<file path="src/rtl/fifo_rx.sv">
// Receive FIFO for a link receiver: stores received characters for the host and
// manages flow-control credit by requesting FCTs from the local transmitter.
module fifo_rx #(
    parameter int DWIDTH = 9,
    parameter int AWIDTH = 6
) (
    input  logic              clock,
    input  logic              reset,
    input  logic              link_run,
    input  logic              wr_en,
    input  logic [DWIDTH-1:0] data_in,
    input  logic              rd_en,
    input  logic              fct_ack,
    output logic [DWIDTH-1:0] data_out,
    output logic              data_valid,
    output logic              f_full,
    output logic              f_empty,
    output logic [AWIDTH:0]   counter,
    output logic [AWIDTH-1:0] credit,
    output logic              fct_req,
    output logic              credit_err,
    output logic              overflow_err
);

    localparam int DEPTH = 2 ** AWIDTH;
    localparam logic [AWIDTH:0]   FULL_CNT  = (AWIDTH + 1)'(DEPTH);
    localparam logic [AWIDTH:0]   FCT_CHUNK = (AWIDTH + 1)'(8);
    // One more FCT is allowed only while credit stays at or below this level
    localparam logic [AWIDTH:0]   REQ_LIMIT = (AWIDTH + 1)'(DEPTH - 16);
    // Stored plus granted must leave room for a whole FCT worth of characters
    localparam logic [AWIDTH+1:0] OCC_LIMIT = (AWIDTH + 2)'(DEPTH - 8);

    typedef enum logic [0:0] {
        ST_IDLE = 1'b0,
        ST_REQ  = 1'b1
    } credit_state_t;

    logic [DWIDTH-1:0] mem_r [DEPTH];
    logic [AWIDTH-1:0] wr_ptr_r;
    logic [AWIDTH-1:0] rd_ptr_r;
    logic [AWIDTH:0]   counter_r;
    logic [AWIDTH-1:0] credit_r;
    logic [DWIDTH-1:0] data_out_r;
    logic              data_valid_r;
    logic              f_full_r;
    logic              f_empty_r;
    logic              fct_req_r;
    logic              credit_err_r;
    logic              overflow_err_r;
    credit_state_t     state_r;

    logic              wr_acc_s;
    logic              rd_acc_s;
    logic [AWIDTH:0]   counter_next_s;
    logic [AWIDTH:0]   credit_w_s;
    logic [AWIDTH:0]   credit_tmp_s;
    logic [AWIDTH-1:0] credit_next_s;
    logic [AWIDTH+1:0] occ_s;
    credit_state_t     state_next_s;

    assign wr_acc_s   = wr_en && (counter_r != FULL_CNT);
    assign rd_acc_s   = rd_en && (counter_r != {(AWIDTH + 1){1'b0}});
    assign credit_w_s = {1'b0, credit_r};
    assign occ_s      = {1'b0, counter_r} + {2'b00, credit_r};

    // Occupancy count for the next cycle from the accepted write/read pair
    always_comb begin
        counter_next_s = counter_r;
        case ({wr_acc_s, rd_acc_s})
            2'b10:   counter_next_s = counter_r + (AWIDTH + 1)'(1);
            2'b01:   counter_next_s = counter_r - (AWIDTH + 1)'(1);
            default: counter_next_s = counter_r;
        endcase
    end

    // Credit FSM next state and next credit value
    always_comb begin
        state_next_s  = state_r;
        credit_tmp_s  = credit_w_s;
        credit_next_s = credit_r;
        if (!link_run) begin
            state_next_s  = ST_IDLE;
            credit_next_s = {AWIDTH{1'b0}};
        end else begin
            case (state_r)
                ST_IDLE: begin
                    if ((credit_w_s <= REQ_LIMIT) && (occ_s <= OCC_LIMIT)) begin
                        state_next_s = ST_REQ;
                    end else begin
                        state_next_s = ST_IDLE;
                    end
                end
                ST_REQ: begin
                    if (fct_ack) begin
                        state_next_s = ST_IDLE;
                        credit_tmp_s = credit_w_s + FCT_CHUNK;
                    end else begin
                        state_next_s = ST_REQ;
                    end
                end
                default: begin
                    state_next_s = ST_IDLE;
                end
            endcase
            // Each stored character consumes one unit of credit, never below zero
            if (wr_acc_s && (credit_tmp_s != {(AWIDTH + 1){1'b0}})) begin
                credit_tmp_s = credit_tmp_s - (AWIDTH + 1)'(1);
            end else begin
                credit_tmp_s = credit_tmp_s;
            end
            credit_next_s = credit_tmp_s[AWIDTH-1:0];
        end
    end

    // Character storage; contents are not reset
    always_ff @(posedge clock) begin
        if (wr_acc_s) begin
            mem_r[wr_ptr_r] <= data_in;
        end
    end

    // Pointers, occupancy and flags
    always_ff @(posedge clock or negedge reset) begin
        if (!reset) begin
            wr_ptr_r  <= {AWIDTH{1'b0}};
            rd_ptr_r  <= {AWIDTH{1'b0}};
            counter_r <= {(AWIDTH + 1){1'b0}};
            f_empty_r <= 1'b1;
            f_full_r  <= 1'b0;
        end else begin
            if (wr_acc_s) begin
                wr_ptr_r <= wr_ptr_r + AWIDTH'(1);
            end
            if (rd_acc_s) begin
                rd_ptr_r <= rd_ptr_r + AWIDTH'(1);
            end
            counter_r <= counter_next_s;
            f_empty_r <= (counter_next_s == {(AWIDTH + 1){1'b0}});
            f_full_r  <= (counter_next_s == FULL_CNT);
        end
    end

    // Read data path with one-cycle latency
    always_ff @(posedge clock or negedge reset) begin
        if (!reset) begin
            data_out_r   <= {DWIDTH{1'b0}};
            data_valid_r <= 1'b0;
        end else begin
            data_valid_r <= rd_acc_s;
            if (rd_acc_s) begin
                data_out_r <= mem_r[rd_ptr_r];
            end
        end
    end

    // Credit FSM state, credit register and FCT request
    always_ff @(posedge clock or negedge reset) begin
        if (!reset) begin
            state_r   <= ST_IDLE;
            credit_r  <= {AWIDTH{1'b0}};
            fct_req_r <= 1'b0;
        end else begin
            state_r   <= state_next_s;
            credit_r  <= credit_next_s;
            fct_req_r <= (state_next_s == ST_REQ);
        end
    end

    // Sticky error flags, cleared only by reset
    always_ff @(posedge clock or negedge reset) begin
        if (!reset) begin
            credit_err_r   <= 1'b0;
            overflow_err_r <= 1'b0;
        end else begin
            if (wr_en && (credit_r == {AWIDTH{1'b0}})) begin
                credit_err_r <= 1'b1;
            end
            if (wr_en && (counter_r == FULL_CNT)) begin
                overflow_err_r <= 1'b1;
            end
        end
    end

    assign data_out     = data_out_r;
    assign data_valid   = data_valid_r;
    assign f_full       = f_full_r;
    assign f_empty      = f_empty_r;
    assign counter      = counter_r;
    assign credit       = credit_r;
    assign fct_req      = fct_req_r;
    assign credit_err   = credit_err_r;
    assign overflow_err = overflow_err_r;

endmodule

</file>
<file path="config.mk">
export PLATFORM = asap7
export DESIGN_NAME = fifo_rx
export DESIGN_NICKNAME = d
export VERILOG_FILES = /design/src/rtl/fifo_rx.sv
export SDC_FILE = /design/constraint.sdc
export NUM_CORES = 1
export LEC_CHECK = 0
export BUFFER_PORTS_ARGS = -buffer_cell BUFx2_ASAP7_75t_R
export CORE_MARGIN = 2
export CORE_UTILIZATION = 45
export CORNER = WC
export DETAILED_ROUTE_END_ITERATION = 8
export PLACE_DENSITY_LB_ADDON = 0.2
export SYNTH_ARGS = -nofsm -noshare
export SYNTH_HDL_FRONTEND = slang
export SYNTH_SLANG_ARGS = --single-unit
export TNS_END_PERCENT = 30
</file>
<file path="constraint.sdc">
# times in ps, capacitances in fF
create_clock -name clock -period 640 [get_ports clock]
set_input_delay 64 -clock clock [delete_from_list [all_inputs] [get_ports clock]]
set_output_delay 64 -clock clock [all_outputs]
set_load 0.5 [all_outputs]
</file>
==> flow_metrics.tcl, run 1 <==
set metrics [dict create \
    insertion_delay_ps 137 \
    hold_depth 2 \
    async_flop_share_pct 6.49 \
    finalCritPeriodShare_pct 95.5 \
    tightest_slew_ps 239 \
    worstSetupPathType "reg2reg" \
    leakagePower_nw 4790 \
    critical_path_arrival_ps 729 \
    synth_cells 3380 \
    worstHoldPathType "in2reg" \
    fin_ws_ps 28.7 \
    h-tree-depth 2 \
    intPower_mw 3.29 \
    cp_max_fo 59 \
    place_congestion 0.584 \
    core_um2 951 \
    stdcell_count 3575 \
    grtUsageTotal_pct 9.16 \
    drc 0 \
    yosysTopAreaCellShare_pct 39.0 \
    placed_cells 3506 \
    detail_route.wl_per_cell_um 2.71 \
    r2r_end "data_out[1]" \
    grt_pass1_wl_um 14500 \
    num_vias 28900 \
    grt_overflow 0 \
    yosys.area_share.adder_pct 0.156 \
    top_layer "M5" \
    first_pass_iters 4 \
    dpl_cell_area_um2 427 \
    cts_tree "built" \
    clkTransAtPathRegs_ps 25 \
    dp_hpwl_um 6260 \
    die_h_um 34.9 \
    p_total_mw 4.88 \
    synth_xor_area_share_pct 0.673 \
    synth_compound_area_share_pct 25.4 \
    rsz0062_at_grt "false" \
    yosysSeqAreaShare_pct 42.5 \
    layout-area-overhead-vs-synth_pct 2.76 \
    synth.most_common_cell "NAND2x1" \
    routed_via_density 8.07 \
    crit_required_ps 757 \
    min-delay-start "data_in[1]" \
    clock_path_buffers 3 \
    cp-end-kind "flop" \
    synth_cell_types 39 \
    fmax_ghz 1.64 \
    grt_pass1_vias 25100 \
    die-area_um2 1220 \
    synth_comb_area_leader "compound AO/OA/AOI/OAI gates" \
    rows 114 \
    min_to "mem_r[11][1]" \
    irDropWorstVdd_v 0.00407 \
    diodes 0 \
    slew_headroom_pct 25.2 \
    num-fill-cells 4720 \
    skew_ps 15.0 \
    netlist_area_um2 431 \
    swShare_pct 32.4 \
    reg2reg_depth 8 \
    numPortBuffers 42 \
    drive_above_1_share_pct 38.0 \
    numClockSinks 616 \
    ant_nets 0 \
    slew_viol_final 0 \
    r2r-start "rd_ptr_r[1]" \
    wl_m4_um 855 \
    period_minus_slack_ps 611 \
    wl_m2_um 4090 \
    cts_buffers 36 \
    cts_setup_buffers 0 \
    synth.avg_cell_area_um2 0.128 \
    nets 3285 \
    synthFlopType "DFFHQNx1" \
    cp-start-kind "flop" \
    drv_cap 0 \
    pwr-share-comb_pct 44.1 \
    wirelength_um 9700 \
    post-place-ws_ps 45.3 \
    synth-seq-cells 616 \
    synth_warnings 1 \
    status "finished clean" \
    num_io_pins 43 \
    postLayoutCellArea_um2 443 \
    hold_viol_final 0 \
    m3_length_um 4510 \
    p_seq_share_pct 41.9 \
    reg2reg_slack_ps 29 \
    power_frac_clock_pct 14.0 \
    start_util_pct 45.3 \
    first_iter_violations 742 \
    synthSimpleGateAreaFrac_pct 22.2 \
    powerDensity_nw_per_um2 11000 \
    synth_top_area_cell "DFFHQNx1" \
    dieWidth_um 34.9 \
    setup_tns_ps 0 \
    setup_violations 0 \
    synth_area_leaders "DFFHQNx1, NAND2x1, OA21x2" \
    cts-root-buf "BUFx8" \
    switching_power_mw 1.58 \
    synth_commonest_cells "NAND2x1, OA21x2, DFFHQNx1, INVx1, OA211x2" \
    grt_max_degree 76 \
]
## metal layers
| metal | track usage, % | vias to the layer above |
|---|---|---|
| M1 | - | 10900 |
| M2 | 23.4 | 16300 |
| M3 | 17.8 | 1550 |
| M4 | 1.68 | 116 |
| M5 | 1.63 | 0 |
| M6 | 0 | 0 |
| M7 | 0 | - |
## area by class of cell
type                            instances  area [um^2]  share of cell area (%)
Tap cell                              286         8.34                    1.88
Timing Repair Buffer                  136         11.7                    2.64
Sequential cell                       616          183                    41.4
Multi-Input combinational cell       2105          208                    47.1
Inverter                              333         14.7                    3.32
Clock inverter                          9        0.685                   0.155
Clock buffer                           50         14.1                    3.18
Tie cell                               40         1.75                   0.395
## what timing repair did
item                                    in CTS  in global routing
resized for setup                            0                  0
hold endpoints to repair                    36                  0
hold buffers                                10                  0
endpoints found under the setup margin       0                  0
## cell families after synthesis
kind of cell	Yosys count
compound gates	1002
xor+xnor	18
fa+ha+maj	4
buf+inv	658
flops	616
other cells	1
simple gates	1081
## sequential cells by signal, indices dropped and copies added, names as in the netlist, 6 cells and up
register / count
counter: 7
mem_r: 576
wr_ptr_r: 6
credit: 6
data_out: 9
rd_ptr_r: 6
## worst max-delay path by stage
stage	startpoint	endpoint	slack, ps	cells after the start
final	rd_ptr_r[1]	data_out[1]	29	8
after global routing	counter[4]	f_full	21	10
after global placement	rd_ptr_r[0]	data_out[0]	56	7
after CTS	counter[4]	f_full	40	10
after detailed placement	counter[4]	f_full	45	10
after floorplan	counter[2]	f_full	-10	13
## worst max-delay path: stages (launching register included)
cell and delay, ps:
DFFASRHQNx1 122, BUFx6f 81, BUFx3 88, NAND2x1 26, OA211x2 56, OA33x2 62, AO21x1 43, AO32x1 51
AO21x1 35
## placed cells by master (no fill, tap or decap), drive strengths merged, types with 3 or more instances in the layout
| cell | count |
|---|---|
| OR3 | 49 |
| OA211 | 294 |
| NAND2 | 878 |
| AOI21 | 6 |
| DFFHQN | 576 |
| TIEHI | 40 |
| OA21 | 587 |
| AO32 | 9 |
| AND4 | 7 |
| INV | 342 |
| AO21 | 36 |
| OR2 | 62 |
| NOR2 | 10 |
| DFFASRHQN | 40 |
| OA33 | 50 |
| OR4 | 27 |
| BUF | 186 |
| NAND3 | 3 |
| AO33 | 11 |
| OAI21 | 5 |
| AND2 | 23 |
| XNOR2 | 17 |
| AND3 | 19 |
## power groups by stage
| stage | sequential [mW] | combinational, mW | clock [mW] |
|---|---|---|---|
| after floorplan | 2.02 | 1.90 | 0 |
| after global placement | 2.07 | 2.12 | 0 |
| after detailed placement | 2.07 | 2.13 | 0 |
| after CTS | 2.04 | 2.14 | 0.688 |
| after global routing | 2.07 | 2.25 | 0.714 |
| final | 2.04 | 2.15 | 0.682 |
## through the flow
stage | utilization [%] | hold WS [ps]
floorplan | - | 21.2
global placement | 44.9 | 95.2
detailed placement | 44.9 | 95.1
CTS | 46.6 | 4.00
global route | 46.6 | 3.96
finish | 46.6 | 12.0
Note: power is estimated with default switching activity, not from simulation.
==> run 2, diff against run 1 <==
- SETUP_SLACK_MARGIN: not set -> 50.0
==> run 2 against run 1 <==
Net effect: sequential share of layout area hardly changed; first-iteration DRC count is 0.13% lower; power is 0.11% higher; non-clock buffer count is 2 higher; sequential power hardly changed; largest cell class unchanged; critical endpoint unchanged; die area stayed put; final area hardly changed; core utilization hardly changed; via count hardly changed; global-route usage hardly changed; highest routed layer unchanged.
==> flow_metrics.tcl, run 2 (synthesis results as in run 1) <==
set metrics [dict create \
    ant_nets 0 \
    cts_buffers 36 \
    cts_tree "built" \
    worstSetupPathType "reg2reg" \
    crit_top_cell "AO21x1" \
    endpoint "data_out[1]" \
    startpoint "rd_ptr_r[1]" \
    intPower_mw 3.29 \
    dieWidth_um 34.9 \
    cp_top_family "compound AO/OA/AOI/OAI gates" \
    max_flop_register "mem_r" \
    leakagePower_nw 4800 \
    r2r_end "data_out[1]" \
    first_pass_iters 4 \
    nets 3287 \
    swShare_pct 32.4 \
    setup_violations 0 \
    worst-path-buf-inv 2 \
    detail_route.wl_per_cell_um 2.71 \
    clock_path_buffers 3 \
    hold_viol_final 0 \
    grt_overflow 0 \
    clkTransAtPathRegs_ps 25 \
    num-fill-cells 4719 \
    drive_above_1_share_pct 38.1 \
    finalCritPeriodShare_pct 90.7 \
    num_io_pins 43 \
    cp_max_fo 59 \
    crit_required_ps 757 \
    reg2reg_depth 8 \
    grt_max_degree 76 \
    dp_hpwl_um 6260 \
    drv_cap 0 \
    tightest_slew_ps 240 \
    reg2reg_slack_ps 59 \
    powerDensity_nw_per_um2 11000 \
    r2r-start "rd_ptr_r[1]" \
    num_vias 28900 \
    timing.hold.ws_ps 12.3 \
    cp-start-kind "flop" \
    p_total_mw 4.88 \
    critical_path_arrival_ps 698 \
    post-place-ws_ps 45.3 \
    numClockSinks 616 \
    drc 0 \
    grt_pass1_wl_um 14500 \
    start_util_pct 45.3 \
    cts-root-buf "BUFx8" \
    rsz0062_at_grt "true" \
    p_seq_share_pct 41.8 \
    critical_path_depth 8 \
    place_congestion 0.584 \
    largest_register_ffs 576 \
    layout_commonest_cell "NAND2x1" \
    cp_cell_sequence "BUFx10, BUFx4f, NAND2x1, OA211x2, OA33x2, AO21x1, AO32x1, AO21x1" \
    insertion_delay_ps 137 \
    fin_ws_ps 59.5 \
    rows 114 \
    wirelength_um 9690 \
    numPortBuffers 42 \
    slew_viol_final 0 \
    layout-area-overhead-vs-synth_pct 2.85 \
    pwr-share-comb_pct 44.2 \
    switching_power_mw 1.58 \
    period_minus_slack_ps 581 \
    die_h_um 34.9 \
    cp-end-kind "flop" \
    die-area_um2 1220 \
    diodes 0 \
    slew_headroom_pct 24.9 \
    worstHoldPathType "in2reg" \
    power_frac_clock_pct 14.0 \
    h-tree-depth 2 \
    fmax_ghz 1.72 \
    critPathMaxStageDelay_ps 123 \
    grtUsageTotal_pct 9.16 \
    status "finished clean" \
    cpMaxStageDelayCell "DFFASRHQNx1" \
    first_iter_violations 741 \
    routed_via_density 8.07 \
    core_um2 951 \
    irDropWorstVdd_v 0.00409 \
    dpl_cell_area_um2 427 \
    skew_ps 14.3 \
    postLayoutCellArea_um2 443 \
    grt_pass1_vias 25100 \
    layout_common_cells "NAND2x1, OA21x2, DFFHQNx1" \
]
==> run 2: cell count changes in the layout (fill, tap and decap cells not counted), sizes merged <==
| cell | previous run | this run |
|---|---|---|
| BUF | 186 | 188 |
==> run 2: power by group through the flow <==
| stage | Clock [mW] | Combinational [mW] | Sequential, mW |
|---|---|---|---|
| final | 0.682 | 2.16 | 2.04 |
| after global routing | 0.714 | 2.26 | 2.07 |
| after CTS | 0.688 | 2.14 | 2.04 |
| after detailed placement | 0 | 2.13 | 2.07 |
| after global placement | 0 | 2.12 | 2.07 |
| after floorplan | 0 | 1.90 | 2.02 |
==> run 2: layout make-up <==
type / instances / area (um^2) / share of cell area [%]
Multi-Input combinational cell: 2105 / 208 / 47.0
Sequential cell: 616 / 183 / 41.3
Inverter: 333 / 14.7 / 3.32
Clock buffer: 50 / 14.1 / 3.18
Timing Repair Buffer: 138 / 12.1 / 2.72
Tap cell: 286 / 8.34 / 1.88
Tie cell: 40 / 1.75 / 0.395
Clock inverter: 9 / 0.685 / 0.155
==> run 2: worst reg2reg max path: cells and delay by family, from the launching register on <==
kind            cells  stage delay, ps
compound gates      5             247
buf+inv             2             168
flops               1             123
simple gates        1              25
==> run 2: stage by stage <==
step | std cells | TNS (ps) | util (%)
2_1_floorplan | 3419 | -10.4 | -
3_3_place_gp | 3506 | 0 | 44.9
3_5_place_dp | 3506 | 0 | 44.9
4_1_cts | 3576 | 0 | 46.6
5_1_grt | 3577 | 0 | 46.6
6_report | 3577 | 0 | 46.6
==> run 2: what timing repair did <==
item / 4_1_cts / 5_1_grt
resized for setup: 0 / 9
hold endpoints to repair: 36 / 0
setup endpoints to repair: 5 / 10
setup buffers: 1 / 1
hold buffers: 10 / 0
pin swaps: 1 / 0
==> run 2: how the worst min path moves through the flow <==
stage,startpoint,end,slack (ps),cells after the start
6_report,data_in[1],mem_r[11][1],12,2
3_3_place_gp,mem_r[45][3],mem_r[45][3],95,2
2_1_floorplan,reset,f_empty,21,0
3_5_place_dp,mem_r[61][3],mem_r[61][3],95,2
4_1_cts,link_run,state_r,4,3
5_1_grt,link_run,state_r,4,3
==> run 2: routing by layer <==
metal | part of all wire (%) | wire length [um] | vias up | track usage [%]
M7 | 0 | 0 | - | 0
M6 | 0 | 0 | 0 | 0
M5 | 2.5 | 238 | 0 | 1.63
M4 | 8.8 | 850 | 122 | 1.68
M3 | 47 | 4520 | 1593 | 17.9
M2 | 42 | 4090 | 16300 | 23.4
M1 | - | - | 10900 | -
==> run 3, diff against run 2 <==
--- a/config.mk
+++ b/config.mk
@@ -14,2 +14,3 @@
 export SETUP_SLACK_MARGIN = 50.0
+export SLEW_MARGIN = 20
 export SYNTH_ARGS = -nofsm -noshare
==> constraint.sdc (replaced) <==
# times in ps, capacitances in fF
create_clock -name clock -period 640 [get_ports clock]
set_input_delay 32 -clock clock [delete_from_list [all_inputs] [get_ports clock]]
set_output_delay 32 -clock clock [all_outputs]
set_load 0.5 [all_outputs]
==> run 3 against run 2 <==
Net effect: die area unchanged; highest routed layer unchanged; worst setup slack worse by 10 ps; largest power group unchanged; via count fell by 1.3%; power grew 0.51%; clock power is 4.5% higher; critical path depth down 2; critical path type unchanged.
==> flow_metrics.tcl, run 3 (synthesis results as in run 1) <==
set metrics [dict create \
    post-route-util_pct 46.9 \
    tightest_slew_ps 239 \
    routed_via_density 7.91 \
    dpl_cell_area_um2 427 \
    cp_cell_sequence "BUFx6f, OA211x2, OR3x1, AO33x2, OR4x1, OA211x2" \
    grt_max_degree 85 \
    leakagePower_nw 4840 \
    grt_pass1_vias 24900 \
    cp-end-kind "flop" \
    m2_usage_pct 22.3 \
    core_um2 951 \
    grt-busiest-layer "M2" \
    r2r-start "rd_ptr_r[0]" \
    ant_nets 0 \
    layout_common_cells "NAND2x1, OA21x2, DFFHQNx1" \
    insertion_delay_ps 139 \
    startpoint "rd_ptr_r[0]" \
    largest_register_ffs 576 \
    detail_route.wl_per_cell_um 2.62 \
    first_pass_iters 6 \
    numClockSinks 616 \
    cts_buffers 37 \
    powerDensity_nw_per_um2 11000 \
    stdcell_count 3602 \
    postLayoutCellArea_um2 446 \
    placed_cells 3498 \
    crit_required_ps 760 \
    dieWidth_um 34.9 \
    rows 114 \
    worst-path-buf-inv 1 \
    num-fill-cells 4692 \
    clock_path_buffers 3 \
    dp_hpwl_um 6060 \
    clkTransAtPathRegs_ps 23 \
    gr-usage-m3_pct 18.0 \
    max_flop_register "mem_r" \
    die_h_um 34.9 \
    grt_use_m4_pct 1.92 \
    crit_top_cell "OA211x2" \
    place_congestion 0.570 \
    drive_above_1_share_pct 38.5 \
    setup_tns_ps 0 \
    grt_overflow 0 \
    start_util_pct 45.3 \
    slew_viol_final 0 \
    p_total_mw 4.91 \
    slew_headroom_pct 25.2 \
    post-place-ws_ps 33.9 \
    timing.hold.ws_ps 5.97 \
    worstHoldPathType "in2reg" \
    nets 3305 \
    first_iter_violations 776 \
    period_minus_slack_ps 591 \
    layout-area-overhead-vs-synth_pct 3.46 \
    worstSetupPathType "reg2reg" \
    min-delay-start "data_in[0]" \
    numPortBuffers 42 \
    finalCritPeriodShare_pct 92.3 \
    rsz0062_at_grt "true" \
    cts-root-buf "BUFx8" \
    cpMaxStageDelayCell "DFFASRHQNx1" \
    setup_violations 0 \
    critPathMaxStageDelay_ps 128 \
    diodes 0 \
    layout_commonest_cell "NAND2x1" \
    skew_ps 16.8 \
    cp-start-kind "flop" \
    die-area_um2 1220 \
    num_vias 28500 \
    status "finished clean" \
    critical_path_arrival_ps 711 \
    grt_pass1_wl_um 14200 \
    cp_max_fo 84 \
    grtUsageTotal_pct 8.92 \
    h-tree-depth 2 \
    cts_tree "built" \
    wirelength_um 9440 \
    cp_top_family "compound AO/OA/AOI/OAI gates" \
    num_io_pins 43 \
    fin_ws_ps 49.0 \
    drv_cap 0 \
    fmax_ghz 1.69 \
    irDropWorstVdd_v 0.00542 \
    hold_viol_final 0 \
    drc 0 \
]
==> run 3: changes by cell type in the layout (fill, tap and decap cells not counted), sizes merged <==
cell	delta
BUF	+27
INV	-2
==> run 3: cell type report <==
cell class | instances | area, um^2 | share of cell area [%]
well taps | 286 | 8.34 | 1.87
flip-flops and latches | 616 | 183 | 41.1
clock inverters | 7 | 0.685 | 0.154
clock buffers | 60 | 15.3 | 3.43
repair buffers | 155 | 13.5 | 3.02
tie cells | 40 | 1.75 | 0.392
inverters | 333 | 14.7 | 3.29
multi-input cells | 2105 | 208 | 46.8
==> run 3: metal layers <==
layer,vias to the layer above,wire length (um)
M7,-,0
M6,0,0
M5,0,115
M4,83,785
M3,1318,4520
M2,16200,4020
M1,10900,-
==> run 3: worst paths after layout <==
path,end,slack [ps],depth (start not counted)
max in group asynchronous,f_empty,519,5
max,data_out[4],49,6
max reg2reg,data_out[4],49,6
min in group asynchronous,wr_ptr_r[4],20,5
min reg2reg,mem_r[30][6],98,2
min,mem_r[15][0],6,2
==> run 3: repair_timing <==
item,in CTS,in global routing
hold endpoints to repair,165,22
endpoints found under the setup margin,2,5
setup buffers,5,5
pin swaps,3,7
gates cloned,0,0
resized for setup,1,1
hold buffers,22,3
==> run 3: report_power, final <==
group	internal, mW	total (mW)	switching (mW)
Clock	0.393	0.713	0.320
Combinational	1.23	2.15	0.922
Sequential	1.70	2.04	0.339
Total	3.32	4.91	1.58
